File: src/rtl/fetch_stage_pkg.sv
// Shared fetch/decode definitions: reset PC, NOP word, opcodes, branch encodings,
// the IF/ID register payload and small address helpers.
package fetch_stage_pkg;

    localparam logic [31:0] RESET_PC_DEFAULT = 32'h0000_0000;
    localparam logic [31:0] NOP_WORD         = 32'h0000_0000;
    localparam logic [31:0] PC_INCR          = 32'd4;
    localparam logic [31:0] WORD_MASK        = 32'hFFFF_FFFC;

    localparam logic [5:0]  OP_J             = 6'b000010;
    localparam logic [5:0]  OP_BEQ           = 6'b000100;
    localparam logic [5:0]  OP_BNE           = 6'b000101;

    // Branch kind encodings shared with the decoder.
    typedef enum logic [1:0] {
        BRANCH_NONE = 2'b00,
        BRANCH_EQ   = 2'b01,
        BRANCH_NE   = 2'b10,
        BRANCH_JUMP = 2'b11
    } branch_e;

    typedef enum logic [1:0] {
        PC_SEL_HOLD   = 2'b00,
        PC_SEL_JUMP   = 2'b01,
        PC_SEL_BRANCH = 2'b10,
        PC_SEL_SEQ    = 2'b11
    } pc_sel_e;

    typedef struct packed {
        logic [31:0] instr;
        logic [31:0] pc_plus4;
        logic        valid;
    } if_id_t;

    localparam if_id_t IF_ID_BUBBLE = '{instr: NOP_WORD, pc_plus4: 32'h0000_0000, valid: 1'b0};

    function automatic logic [31:0] jump_target(input logic [3:0] pc_hi, input logic [25:0] index);
        return {pc_hi, index, 2'b00};
    endfunction

    function automatic logic [31:0] word_align(input logic [31:0] addr);
        return addr & WORD_MASK;
    endfunction

endpackage

File: src/rtl/fetch_stage_if_id_reg.sv
// IF/ID pipeline register: enable holds, clear inserts a bubble, hold beats clear.
module fetch_stage_if_id_reg
    import fetch_stage_pkg::*;
(
    input  logic        clk,
    input  logic        rst,
    input  logic        en,
    input  logic        clr,
    input  logic [31:0] instr_in,
    input  logic [31:0] pc_plus4_in,
    output logic [31:0] instr_out,
    output logic [31:0] pc_plus4_out,
    output logic        valid_out
);

    if_id_t id_d;
    if_id_t id_q;

    // Next IF/ID contents: hold, bubble, or capture the fetched word.
    always_comb begin
        id_d = id_q;
        if (!en) begin
            id_d = id_q;
        end else if (clr) begin
            id_d = IF_ID_BUBBLE;
        end else begin
            id_d.instr    = instr_in;
            id_d.pc_plus4 = pc_plus4_in;
            id_d.valid    = 1'b1;
        end
    end

    // IF/ID state register with asynchronous reset to a bubble.
    always_ff @(posedge clk or posedge rst) begin
        if (rst) begin
            id_q <= IF_ID_BUBBLE;
        end else begin
            id_q <= id_d;
        end
    end

    assign instr_out    = id_q.instr;
    assign pc_plus4_out = id_q.pc_plus4;
    assign valid_out    = id_q.valid;

endmodule

File: src/rtl/fetch_stage.sv
// MIPS instruction-fetch stage: PC register, next-PC selection and the IF/ID register.
module fetch_stage
    import fetch_stage_pkg::*;
#(
    parameter logic [31:0] RESET_PC = RESET_PC_DEFAULT
) (
    input  logic        clk,
    input  logic        reset,
    input  logic        StallF,
    input  logic        StallD,
    input  logic        FlushD,
    input  logic        PCSrcD,
    input  logic [31:0] PCBranchD,
    input  logic        JumpD,
    output logic [31:0] imem_addr,
    input  logic [31:0] imem_rdata,
    output logic [31:0] PCF,
    output logic [31:0] InstrD,
    output logic [31:0] PCPlus4D,
    output logic        ValidD
);

    logic [31:0] pc_q;
    logic [31:0] pc_d;
    logic [31:0] pc_plus4_f;
    logic [31:0] jump_tgt_d;
    logic [31:0] branch_tgt_d;
    pc_sel_e     pc_sel;

    // Next-PC selection; a redirect during StallF is dropped because decode repeats it.
    always_comb begin
        pc_plus4_f   = pc_q + PC_INCR;
        jump_tgt_d   = jump_target(PCPlus4D[31:28], InstrD[25:0]);
        branch_tgt_d = word_align(PCBranchD);
        pc_sel       = PC_SEL_SEQ;
        pc_d         = pc_plus4_f;
        if (StallF) begin
            pc_sel = PC_SEL_HOLD;
        end else if (JumpD) begin
            pc_sel = PC_SEL_JUMP;
        end else if (PCSrcD) begin
            pc_sel = PC_SEL_BRANCH;
        end else begin
            pc_sel = PC_SEL_SEQ;
        end
        case (pc_sel)
            PC_SEL_HOLD:   pc_d = pc_q;
            PC_SEL_JUMP:   pc_d = jump_tgt_d;
            PC_SEL_BRANCH: pc_d = branch_tgt_d;
            PC_SEL_SEQ:    pc_d = pc_plus4_f;
            default:       pc_d = pc_plus4_f;
        endcase
    end

    // PC register with asynchronous reset to the boot address.
    always_ff @(posedge clk or posedge reset) begin
        if (reset) begin
            pc_q <= RESET_PC;
        end else begin
            pc_q <= pc_d;
        end
    end

    assign PCF       = pc_q;
    assign imem_addr = pc_q;

    fetch_stage_if_id_reg u_if_id_reg (
        .clk          (clk),
        .rst          (reset),
        .en           (~StallD),
        .clr          (FlushD),
        .instr_in     (imem_rdata),
        .pc_plus4_in  (pc_plus4_f),
        .instr_out    (InstrD),
        .pc_plus4_out (PCPlus4D),
        .valid_out    (ValidD)
    );

endmodule
File: config.mk
export PLATFORM = asap7
export DESIGN_NAME = fetch_stage
export DESIGN_NICKNAME = d
export VERILOG_FILES = /design/src/rtl/fetch_stage_pkg.sv /design/src/rtl/fetch_stage_if_id_reg.sv /design/src/rtl/fetch_stage.sv
export SDC_FILE = /design/constraint.sdc
export NUM_CORES = 1
export LEC_CHECK = 0
export ABC_AREA = 0
export BUFFER_PORTS_ARGS = -buffer_cell BUFx2_ASAP7_75t_R
export CAP_MARGIN = 40
export CORE_MARGIN = 1
export CORE_UTILIZATION = 50
export CORNER = BC
export CTS_BUF_LIST = BUFx4_ASAP7_75t_R
export CTS_CLUSTER_SIZE = 40
export DETAILED_ROUTE_END_ITERATION = 8
export GPL_TIMING_DRIVEN = 1
export MAX_ROUTING_LAYER = M5
export PLACE_DENSITY = 0.88
export SYNTH_ARGS = -nofsm -noshare
export SYNTH_HDL_FRONTEND = slang
export SYNTH_SLANG_ARGS = --single-unit
export TNS_END_PERCENT = 100
File: constraint.sdc
# times in ps, capacitances in fF
create_clock -name clk -period 270 [get_ports clk]
set_input_delay 54 -clock clk [delete_from_list [all_inputs] [get_ports clk]]
set_output_delay 54 -clock clk [all_outputs]
set_load 1 [all_outputs]
# --- Word-level counts from Yosys, hierarchy flattened ---
# Index checks and enable logic that the tools add are counted.
word_totals:
  output_inout_bits: 129
  wordCells: 14
  reg_bits: 97
  inputBits: 71
classes:
  n_eq_ne: 3
  reduce_logical: 1
  add_sub_neg: 1
  mux: 5
op_table:
  columns: ["operator", "count"]
  rows:
  - ["one-hot mux 32 bit (3 select lines)", 1]
  - ["two-way mux 65 bit", 1]
  - ["adder 32 x 3 -> 32 bit, second input constant", 1]
  - ["== test 2 bit, second input constant", 2]
  - ["two-way mux 2 bit", 2]
  - ["== test 2 x 1 -> 1 bit, second input constant", 1]
  - ["zero test 2 bit", 1]
  - ["two-way mux 1 bit", 1]

# --- Depth between registers and ports, before layout ---
# Gate-level depths: netlist of the first run.
logic_depth:
  word_depth: 5
  mapped_depth: 9
  mapped_depth_nobuf: 5

# --- Modules after synthesis ---
# A second synthesis of the first run with hierarchy kept.
hier_totals:
  cells_unflattened: 611
  hier_area_um2: 94.843
by_module_without_submodules:
  columns: ["mod", "n_inst", "cells_per_inst", "seq_area_each_um2", "area_each_um2"]
  rows:
  - ["fetch_stage_if_id_reg", 1, 284, 24.640, 53.348]
  - ["fetch_stage", 1, 327, 11.372, 41.495]

# --- Worst setup path before layout of the first run ---
# OpenSTA, ideal clock, no wires.
synth_path:
  path_type: "register to register"
  start: "register pc_q[3], in the netlist PCF[3]"
  end: "register u_if_id_reg.id_q (netlist bit u_if_id_reg.pc_plus4_out[27])"
  setup_slack_ps: 34.0
  path_buffers: 4
  setup_time_ps: 14.8
  period_less_slack_ps: 236.0
  path_stages_with_launch: 10
  t_arrival_ps: 221.2
  t_required_ps: 255.2
  cell_sequence: "DFFASRHQNx1 -> BUFx6f -> OR5x1 -> BUFx6f -> OR3x1 -> BUFx6f -> BUFx12f -> OR4x1 -> NAND2x1 -> AO32x2"
synth_via:
  elab_chain_cells: 2
synth_rtl:
  columns: ["item", "line_no", "source"]
  rows:
  - ["start: declaration", "fetch_stage.sv:23", "logic [31:0] pc_q;"]
  - ["start signal: assignment", "fetch_stage.sv:60", "pc_q <= pc_d;"]
  - ["adder 32 x 3 -> 32 bit", "fetch_stage.sv:32", "pc_plus4_f = pc_q + PC_INCR;"]
  - ["two-way mux 65 bit", "fetch_stage_if_id_reg.sv:24", "end else if (clr) begin"]
  - ["end signal: assignment", "fetch_stage_if_id_reg.sv:38", "id_q <= id_d;"]
  - ["end: declaration", "fetch_stage_if_id_reg.sv:17", "if_id_t id_q;"]
# Every way passes these cells.
# A chain may end at the register's enable or synchronous reset.

# --- Final worst setup path of the first run ---
layout_path:
  start: "register pc_q[16], in the netlist PCF[16]"
  end: "register u_if_id_reg.id_q (netlist bit u_if_id_reg.pc_plus4_out[29])"
# The elaborated chain is that of the path after synthesis.

==> results of run 1 <==
power by group:
| group | switching, mW | leakage [nW] | internal [mW] | total [mW] |
|---|---|---|---|---|
| registers | 0.0534 | 10.5 | 0.473 | 0.526 |
| logic | 0.219 | 29.5 | 0.217 | 0.437 |
| clock network | 0.183 | 0.995 | 0.0918 | 0.275 |
| total | 0.456 | 41.0 | 0.782 | 1.24 |
cells in the mapped netlist, types with 2 or more instances:
cell,n,share of area
AOI221x1,3,0.0079
AND3x1,14,0.016
BUFx2,67,0.063
INVx1,103,0.058
DFFASRHQNx1,94,0.46
NOR2x1,6,0.0067
BUFx4f,2,0.0030
OAI21x1,9,0.013
AOI22x1,10,0.019
AO221x1,9,0.017
OR5x1,5,0.0075
AO32x1,16,0.024
OA211x2,4,0.0060
OAI22x1,2,0.0037
OR4x1,8,0.010
OR2x2,9,0.010
AO21x1,37,0.042
AOI21x1,10,0.015
XNOR2x2,6,0.012
AO32x2,2,0.0034
AND4x1,2,0.0026
NOR3x1,4,0.0082
NAND2x1,22,0.025
OA31x2,4,0.011
AO22x1,50,0.084
OA21x2,17,0.022
BUFx6f,3,0.0056
AND2x2,6,0.0067
OR3x1,19,0.021
cell type report:
cell class	count	share of cell area
sequential	94	0.370
multi-input combinational	280	0.330
timing repair buffer	215	0.167
inverter	103	0.0469
tie	98	0.0445
tap	90	0.0272
clock buffer	9	0.00954
clock inverter	7	0.00499
logic make-up after synthesis:
| group | share of synthesized area |
|---|---|
| AO/OA/AOI/OAI | 0.277 |
| other | 0.00112 |
| buffers and inverters | 0.134 |
| flip-flops | 0.457 |
| AND/OR/NAND/NOR | 0.114 |
| XOR/XNOR | 0.0166 |
state kept, by name (all words and copies together), names as in the netlist:
name / count
u_if_id_reg.instr_out: 32
u_if_id_reg.pc_plus4_out: 31
PCF: 30
u_if_id_reg.valid_out: 1
worst max-delay path by stage:
stage,startpoint,end
after floorplan,PCF[3],u_if_id_reg.pc_plus4_out[27]
after global placement,PCF[4],u_if_id_reg.pc_plus4_out[18]
after detailed placement,PCF[4],u_if_id_reg.pc_plus4_out[18]
after CTS,PCF[4],u_if_id_reg.pc_plus4_out[18]
after global routing,PCF[4],u_if_id_reg.pc_plus4_out[18]
final,PCF[16],u_if_id_reg.pc_plus4_out[29]
worst reg2reg max path: stages (launching register included):
cell	delay (ps)
DFFASRHQNx1	55
OR3x1	37
OR5x1	62
OR3x1	46
OAI21x1	16
AO32x1	20
stage by stage:
step	utilization	hold slack, ps	setup WS [ps]	total power, mW
floorplan	-	37.4	34.0	0.841
detailed placement	0.629	40.0	25.6	0.975
CTS	0.638	12.6	22.4	1.24
global placement	0.629	38.9	27.8	0.968
finish	0.638	13.4	21.9	1.24
global route	0.638	10.6	16.5	1.28
metal layers:
layer / track usage / vias up
M2: 0.250 / 3390
M1: - / 2265
M3: 0.223 / 565
M7: - / -
M5: 0.0576 / 0
M6: - / 0
M4: 0.0266 / 141
==> out/qor.csv, run 1 <==
metric,value,unit
clock-sinks,94,
fillerInstances,805,
cp_num_buf_inv,0,
post_synth_instance_area,77.9,µm²
clk_latency,50,ps
result_of_the_run,finished clean,
drv_slew,0,
route.top_layer_used,M5,
register_area,35.6,µm²
layout.cells.most_common,BUFx2,
cts-root-to-sink-buffers,2,
die-height,14.5,µm
fmaxAchievable,4.03,GHz
dp.cells,880,
cts-root-buf,BUFx4,
finalWirelength,1.96,mm
slew_at_the_pin_closest_to_its_max_slew_limit,137,ps
tritoncts.num_buffers,9,
finish.instance_area,96.3,µm²
reg2regPathDepth,5,
worst_ir_drop_vdd,3.27,mV
crit_path_time_final,248,ps
drtIter0Drc,209,
cellPowerDensity,12900,nW/µm²
timing.final.setup_violations,0,
final_cell_mix,"BUFx2 (193), INVx1 (102), DFFASRHQNx1 (94), TIEHIx1 (94), AO22x1 (50)",
floorplan.io_pins,200,
endpoint_of_the_worst_hold_timing_path,u_if_id_reg.instr_out[13],
worstPathArrival,284,ps
global_route_wire_length_before_repair,3.01,mm
ratio_of_final_minimum_period_to_clock_period,0.919,
netlist-cell-type-count,39,
number_of_global_route_vias_before_repair,5899,
maxSlewHeadroom,0.571,
critPathCaptureType,flop,
multi_input_gate_area_in_the_final_layout,31.8,µm²
crit-reg2reg-launch,PCF[16],
drt_pass1_iterations,4,
synthesis.area_per_instance,0.141,µm²
worst_path_most_repeated_cell,OR3x1,
route.antenna.remaining_nets,0,
vias_per_std_cell,7.10,
flow.area_growth_from_synthesis,23.6,%
routed-wl-m3,938,µm
final-instance-count-excl-fill,896,
setup_tns,0,ps
cts_tree,done,
synth-main-ff-cell,DFFASRHQNx1,
place.detailed.hpwl,1.46,mm
hold-path-cell-count,2,
synth_seq_cells,94,
wl_m2,668,µm
worst_path_dominant_cell_family,simple AND/OR/NAND/NOR gates,
critPathMaxStageDelay,61,ps
grt_start_max_net_pins,67,
hp-class,input port to flop,
postSynthCellCount,553,
final_hold_viol_count,0,
worst-path-stages,5,
critical_path_class,flop to flop,
total_of_buffers_placed_on_input_and_output_ports,193,
gp_congestion,0.611,
worstPathMaxFanout,9,
start_kind,flop,
worst_reg_to_reg_setup_slack,22,ps
share_of_synthesized_area_occupied_by_flip_flops_and_latches,0.457,
wl_m4,212,µm
drcViolationCount,0,
cts_hold_buf,0,
clock_tree.htree_level_count,3,
timing.critical_path.required,306,ps
global_route.overflow_total,0,
clk_transition_reported_paths,22,ps
ctsResizeCount,0,
numnets_final,872,
max_cap_viol_count,0,
diodes,0,
drt-wirelength-per-cell,2.18,µm
routed-via-count,6361,
grt_use_total,0.148,
std_cell_rows,45,
yosysWarningCount,1,
chain_of_cells_forming_the_critical_path,OR3x1 > OR5x1 > OR3x1 > OAI21x1 > AO32x1,
place_area,94.9,µm²
power.static_leakage,41.0,nW
fp.dieArea,210,µm²
worst_setup_skew_after_layout,3.78,ps
core,151,µm²
share_of_flip_flops_with_an_asynchronous_set_or_reset,1.00,
dieWidth,14.5,µm
worstReg2RegEnd,u_if_id_reg.pc_plus4_out[29],
post-cts-setup-buffer-count,0,
grt_setup_unrepaired,false,
start_util,0.517,
drive_gt1_frac,0.352,
timing.hold.worst.start,imem_rdata[13],
cp_slowest_cell,OR5x1,
Power figures use the tool's default switching activity.
==> run 2, diff against run 1 <==
--- a/config.mk
+++ b/config.mk
@@ -9,14 +9,15 @@
 export BUFFER_PORTS_ARGS = -buffer_cell BUFx2_ASAP7_75t_R
 export CAP_MARGIN = 40
 export CORE_MARGIN = 1
-export CORE_UTILIZATION = 50
+export CORE_UTILIZATION = 54
 export CORNER = BC
 export CTS_BUF_LIST = BUFx4_ASAP7_75t_R
 export CTS_CLUSTER_SIZE = 40
 export DETAILED_ROUTE_END_ITERATION = 8
 export GPL_TIMING_DRIVEN = 1
 export MAX_ROUTING_LAYER = M5
-export PLACE_DENSITY = 0.88
+export PLACE_DENSITY = 0.93
+export SLEW_MARGIN = 20
 export SYNTH_ARGS = -nofsm -noshare
 export SYNTH_HDL_FRONTEND = slang
 export SYNTH_SLANG_ARGS = --single-unit
==> out/qor.csv, run 2 (synthesized netlist as in run 1, its figures left out) <==
metric,value,unit,change
result_of_the_run,finished clean,,
hold-path-cell-count,2,,unchanged
clock_tree.htree_level_count,3,,unchanged
total_of_buffers_placed_on_input_and_output_ports,193,,unchanged
register_area,35.6,µm²,unchanged
setup_ws,24.4,ps,+2.50 ps
cts-root-buf,BUFx4,,
ratio_of_final_minimum_period_to_clock_period,0.910,,-0.00927
final-instance-count-excl-fill,893,,-0.33%
drt_pass1_iterations,4,,unchanged
routed-via-count,6311,,-0.79%
fillerInstances,795,,-1.2%
final_cell_mix,"BUFx2 (193), INVx1 (102), DFFASRHQNx1 (94), TIEHIx1 (94), AO22x1 (50)",,
worst_ir_drop_vdd,3.63,mV,+11%
flow.area_growth_from_synthesis,23.5,%,
routed-wl-m3,879,µm,-6.3%
route.antenna.remaining_nets,0,,unchanged
largest_register_ff_count,32,,unchanged
final_hold_viol_count,0,,unchanged
wl_m2,626,µm,-6.3%
post-cts-setup-buffer-count,0,,unchanged
ctsResizeCount,0,,unchanged
grt_start_max_net_pins,95,,+42%
crit_path_time_final,246,ps,-2.50 ps
fp.dieArea,196,µm²,-6.4%
worst_setup_skew_after_layout,3.49,ps,-0.298 ps
finalWirelength,1.90,mm,-2.9%
place.detailed.hpwl,1.43,mm,-1.9%
cts-root-to-sink-buffers,2,,unchanged
vias_per_std_cell,7.07,,-0.45%
slew_at_the_pin_closest_to_its_max_slew_limit,181,ps,+44.0 ps
tritoncts.num_buffers,9,,unchanged
fmaxAchievable,4.07,GHz,+1.0%
floorplan.io_pins,200,,unchanged
timing.critical_path.required,305,ps,about the same
gp_congestion,0.619,,+1.3%
grt_setup_unrepaired,false,,
dieWidth,14.0,µm,-3.3%
die-height,14.0,µm,-3.3%
crit-reg2reg-launch,PCF[16],,
clk_transition_reported_paths,20,ps,-2 ps
critical_path_class,flop to flop,,
clock-sinks,94,,unchanged
timing.hold.worst.start,imem_rdata[27],,
global_route.overflow_total,0,,unchanged
wl_m4,247,µm,+17%
numnets_final,871,,-0.11%
grt_use_total,0.152,,+0.00464
multi_input_gate_area_in_the_final_layout,31.8,µm²,unchanged
worst_path_most_repeated_cell,OR3x1,,
core,142,µm²,-5.6%
diodes,0,,unchanged
critPathMaxStageDelay,61,ps,about the same
std_cell_rows,44,,-2.2%
worstPathArrival,281,ps,-4 ps
hp-class,input port to flop,,
endpoint_of_the_worst_hold_timing_path,u_if_id_reg.instr_out[27],,
preCtsSetupSlack,30.1,ps,+4.52 ps
worst_reg_to_reg_setup_slack,24,ps,+3 ps
start_util,0.547,,+0.0308
worstPathMaxFanout,9,,unchanged
cellPowerDensity,12800,nW/µm²,-0.76%
global_route_wire_length_before_repair,2.90,mm,-3.9%
layout.cells.most_common,BUFx2,,
cts_hold_buf,0,,unchanged
drt-wirelength-per-cell,2.13,µm,-2.6%
timing.final.setup_violations,0,,unchanged
timing.hold.ws,15.1,ps,+1.71 ps
drcViolationCount,0,,unchanged
start_kind,flop,,
chain_of_cells_forming_the_critical_path,OR3x1 > OR5x1 > OR3x1 > OAI21x1 > AO32x1,,
drtIter0Drc,151,,-28%
critPathCaptureType,flop,,
clk_latency,49,ps,about the same
cts_tree,done,,
dp.cells,877,,-0.34%
setup_tns,0,ps,unchanged
p_total,1.23,mW,-0.87%
worstReg2RegEnd,u_if_id_reg.pc_plus4_out[29],,
power.static_leakage,40.9,nW,-0.10%
number_of_global_route_vias_before_repair,5875,,-0.41%
max_cap_viol_count,0,,unchanged
maxSlewHeadroom,0.434,,-0.137
drv_slew,0,,unchanged
reg2regPathDepth,5,,unchanged
drive_gt1_frac,0.352,,-0.000805
cp_slowest_cell,OR5x1,,
## run 2: cell types whose count changed in the layout (fill, tap and decap cells not counted), sizes merged
cell  change
BUF       -1
## run 2: final cells by class
type | count | share of cell area
Sequential cell | 94 | 0.370
Multi-Input combinational cell | 280 | 0.331
Timing Repair Buffer | 214 | 0.167
Inverter | 103 | 0.0470
Tie cell | 98 | 0.0445
Tap cell | 88 | 0.0267
Clock buffer | 9 | 0.00955
Clock inverter | 7 | 0.00424
## run 2: where the power goes
part | leakage [nW] | internal [mW] | switching, mW
Combinational | 29.5 | 0.219 | 0.223
Clock | 0.913 | 0.0883 | 0.174
Sequential | 10.5 | 0.473 | 0.0501
## run 2: stage by stage
step | util | instance area [µm²]
after global routing | 0.676 | 96.2
final | 0.676 | 96.2
after global placement | 0.666 | 94.9
after CTS | 0.676 | 96.2
after floorplan | - | 82.1
after detailed placement | 0.666 | 94.9
## run 2: worst max path at each step
stage	slack, ps	to	cells after the start	from
6_report	24	u_if_id_reg.pc_plus4_out[29]	5	PCF[16]
5_1_grt	17	u_if_id_reg.pc_plus4_out[29]	5	PCF[16]
4_1_cts	26	u_if_id_reg.pc_plus4_out[29]	5	PCF[16]
3_5_place_dp	30	u_if_id_reg.pc_plus4_out[29]	5	PCF[14]
3_3_place_gp	31	u_if_id_reg.pc_plus4_out[29]	5	PCF[14]
2_1_floorplan	34	u_if_id_reg.pc_plus4_out[27]	9	PCF[3]
## run 2: routing by layer
metal / up-vias / part of all wire / global-route usage
M7: - / 0 / -
M6: 0 / 0 / -
M3: 569 / 0.46 / 0.224
M2: 3349 / 0.33 / 0.263
M5: 0 / 0.077 / 0.0598
M4: 130 / 0.13 / 0.0301
M1: 2263 / - / -
## run 2: worst max-delay path: cells and delay by family (launching register included)
kind | cells | cell delay (ps)
AND/OR/NAND/NOR | 3 | 140
flip-flops | 1 | 55
AO/OA/AOI/OAI | 2 | 33
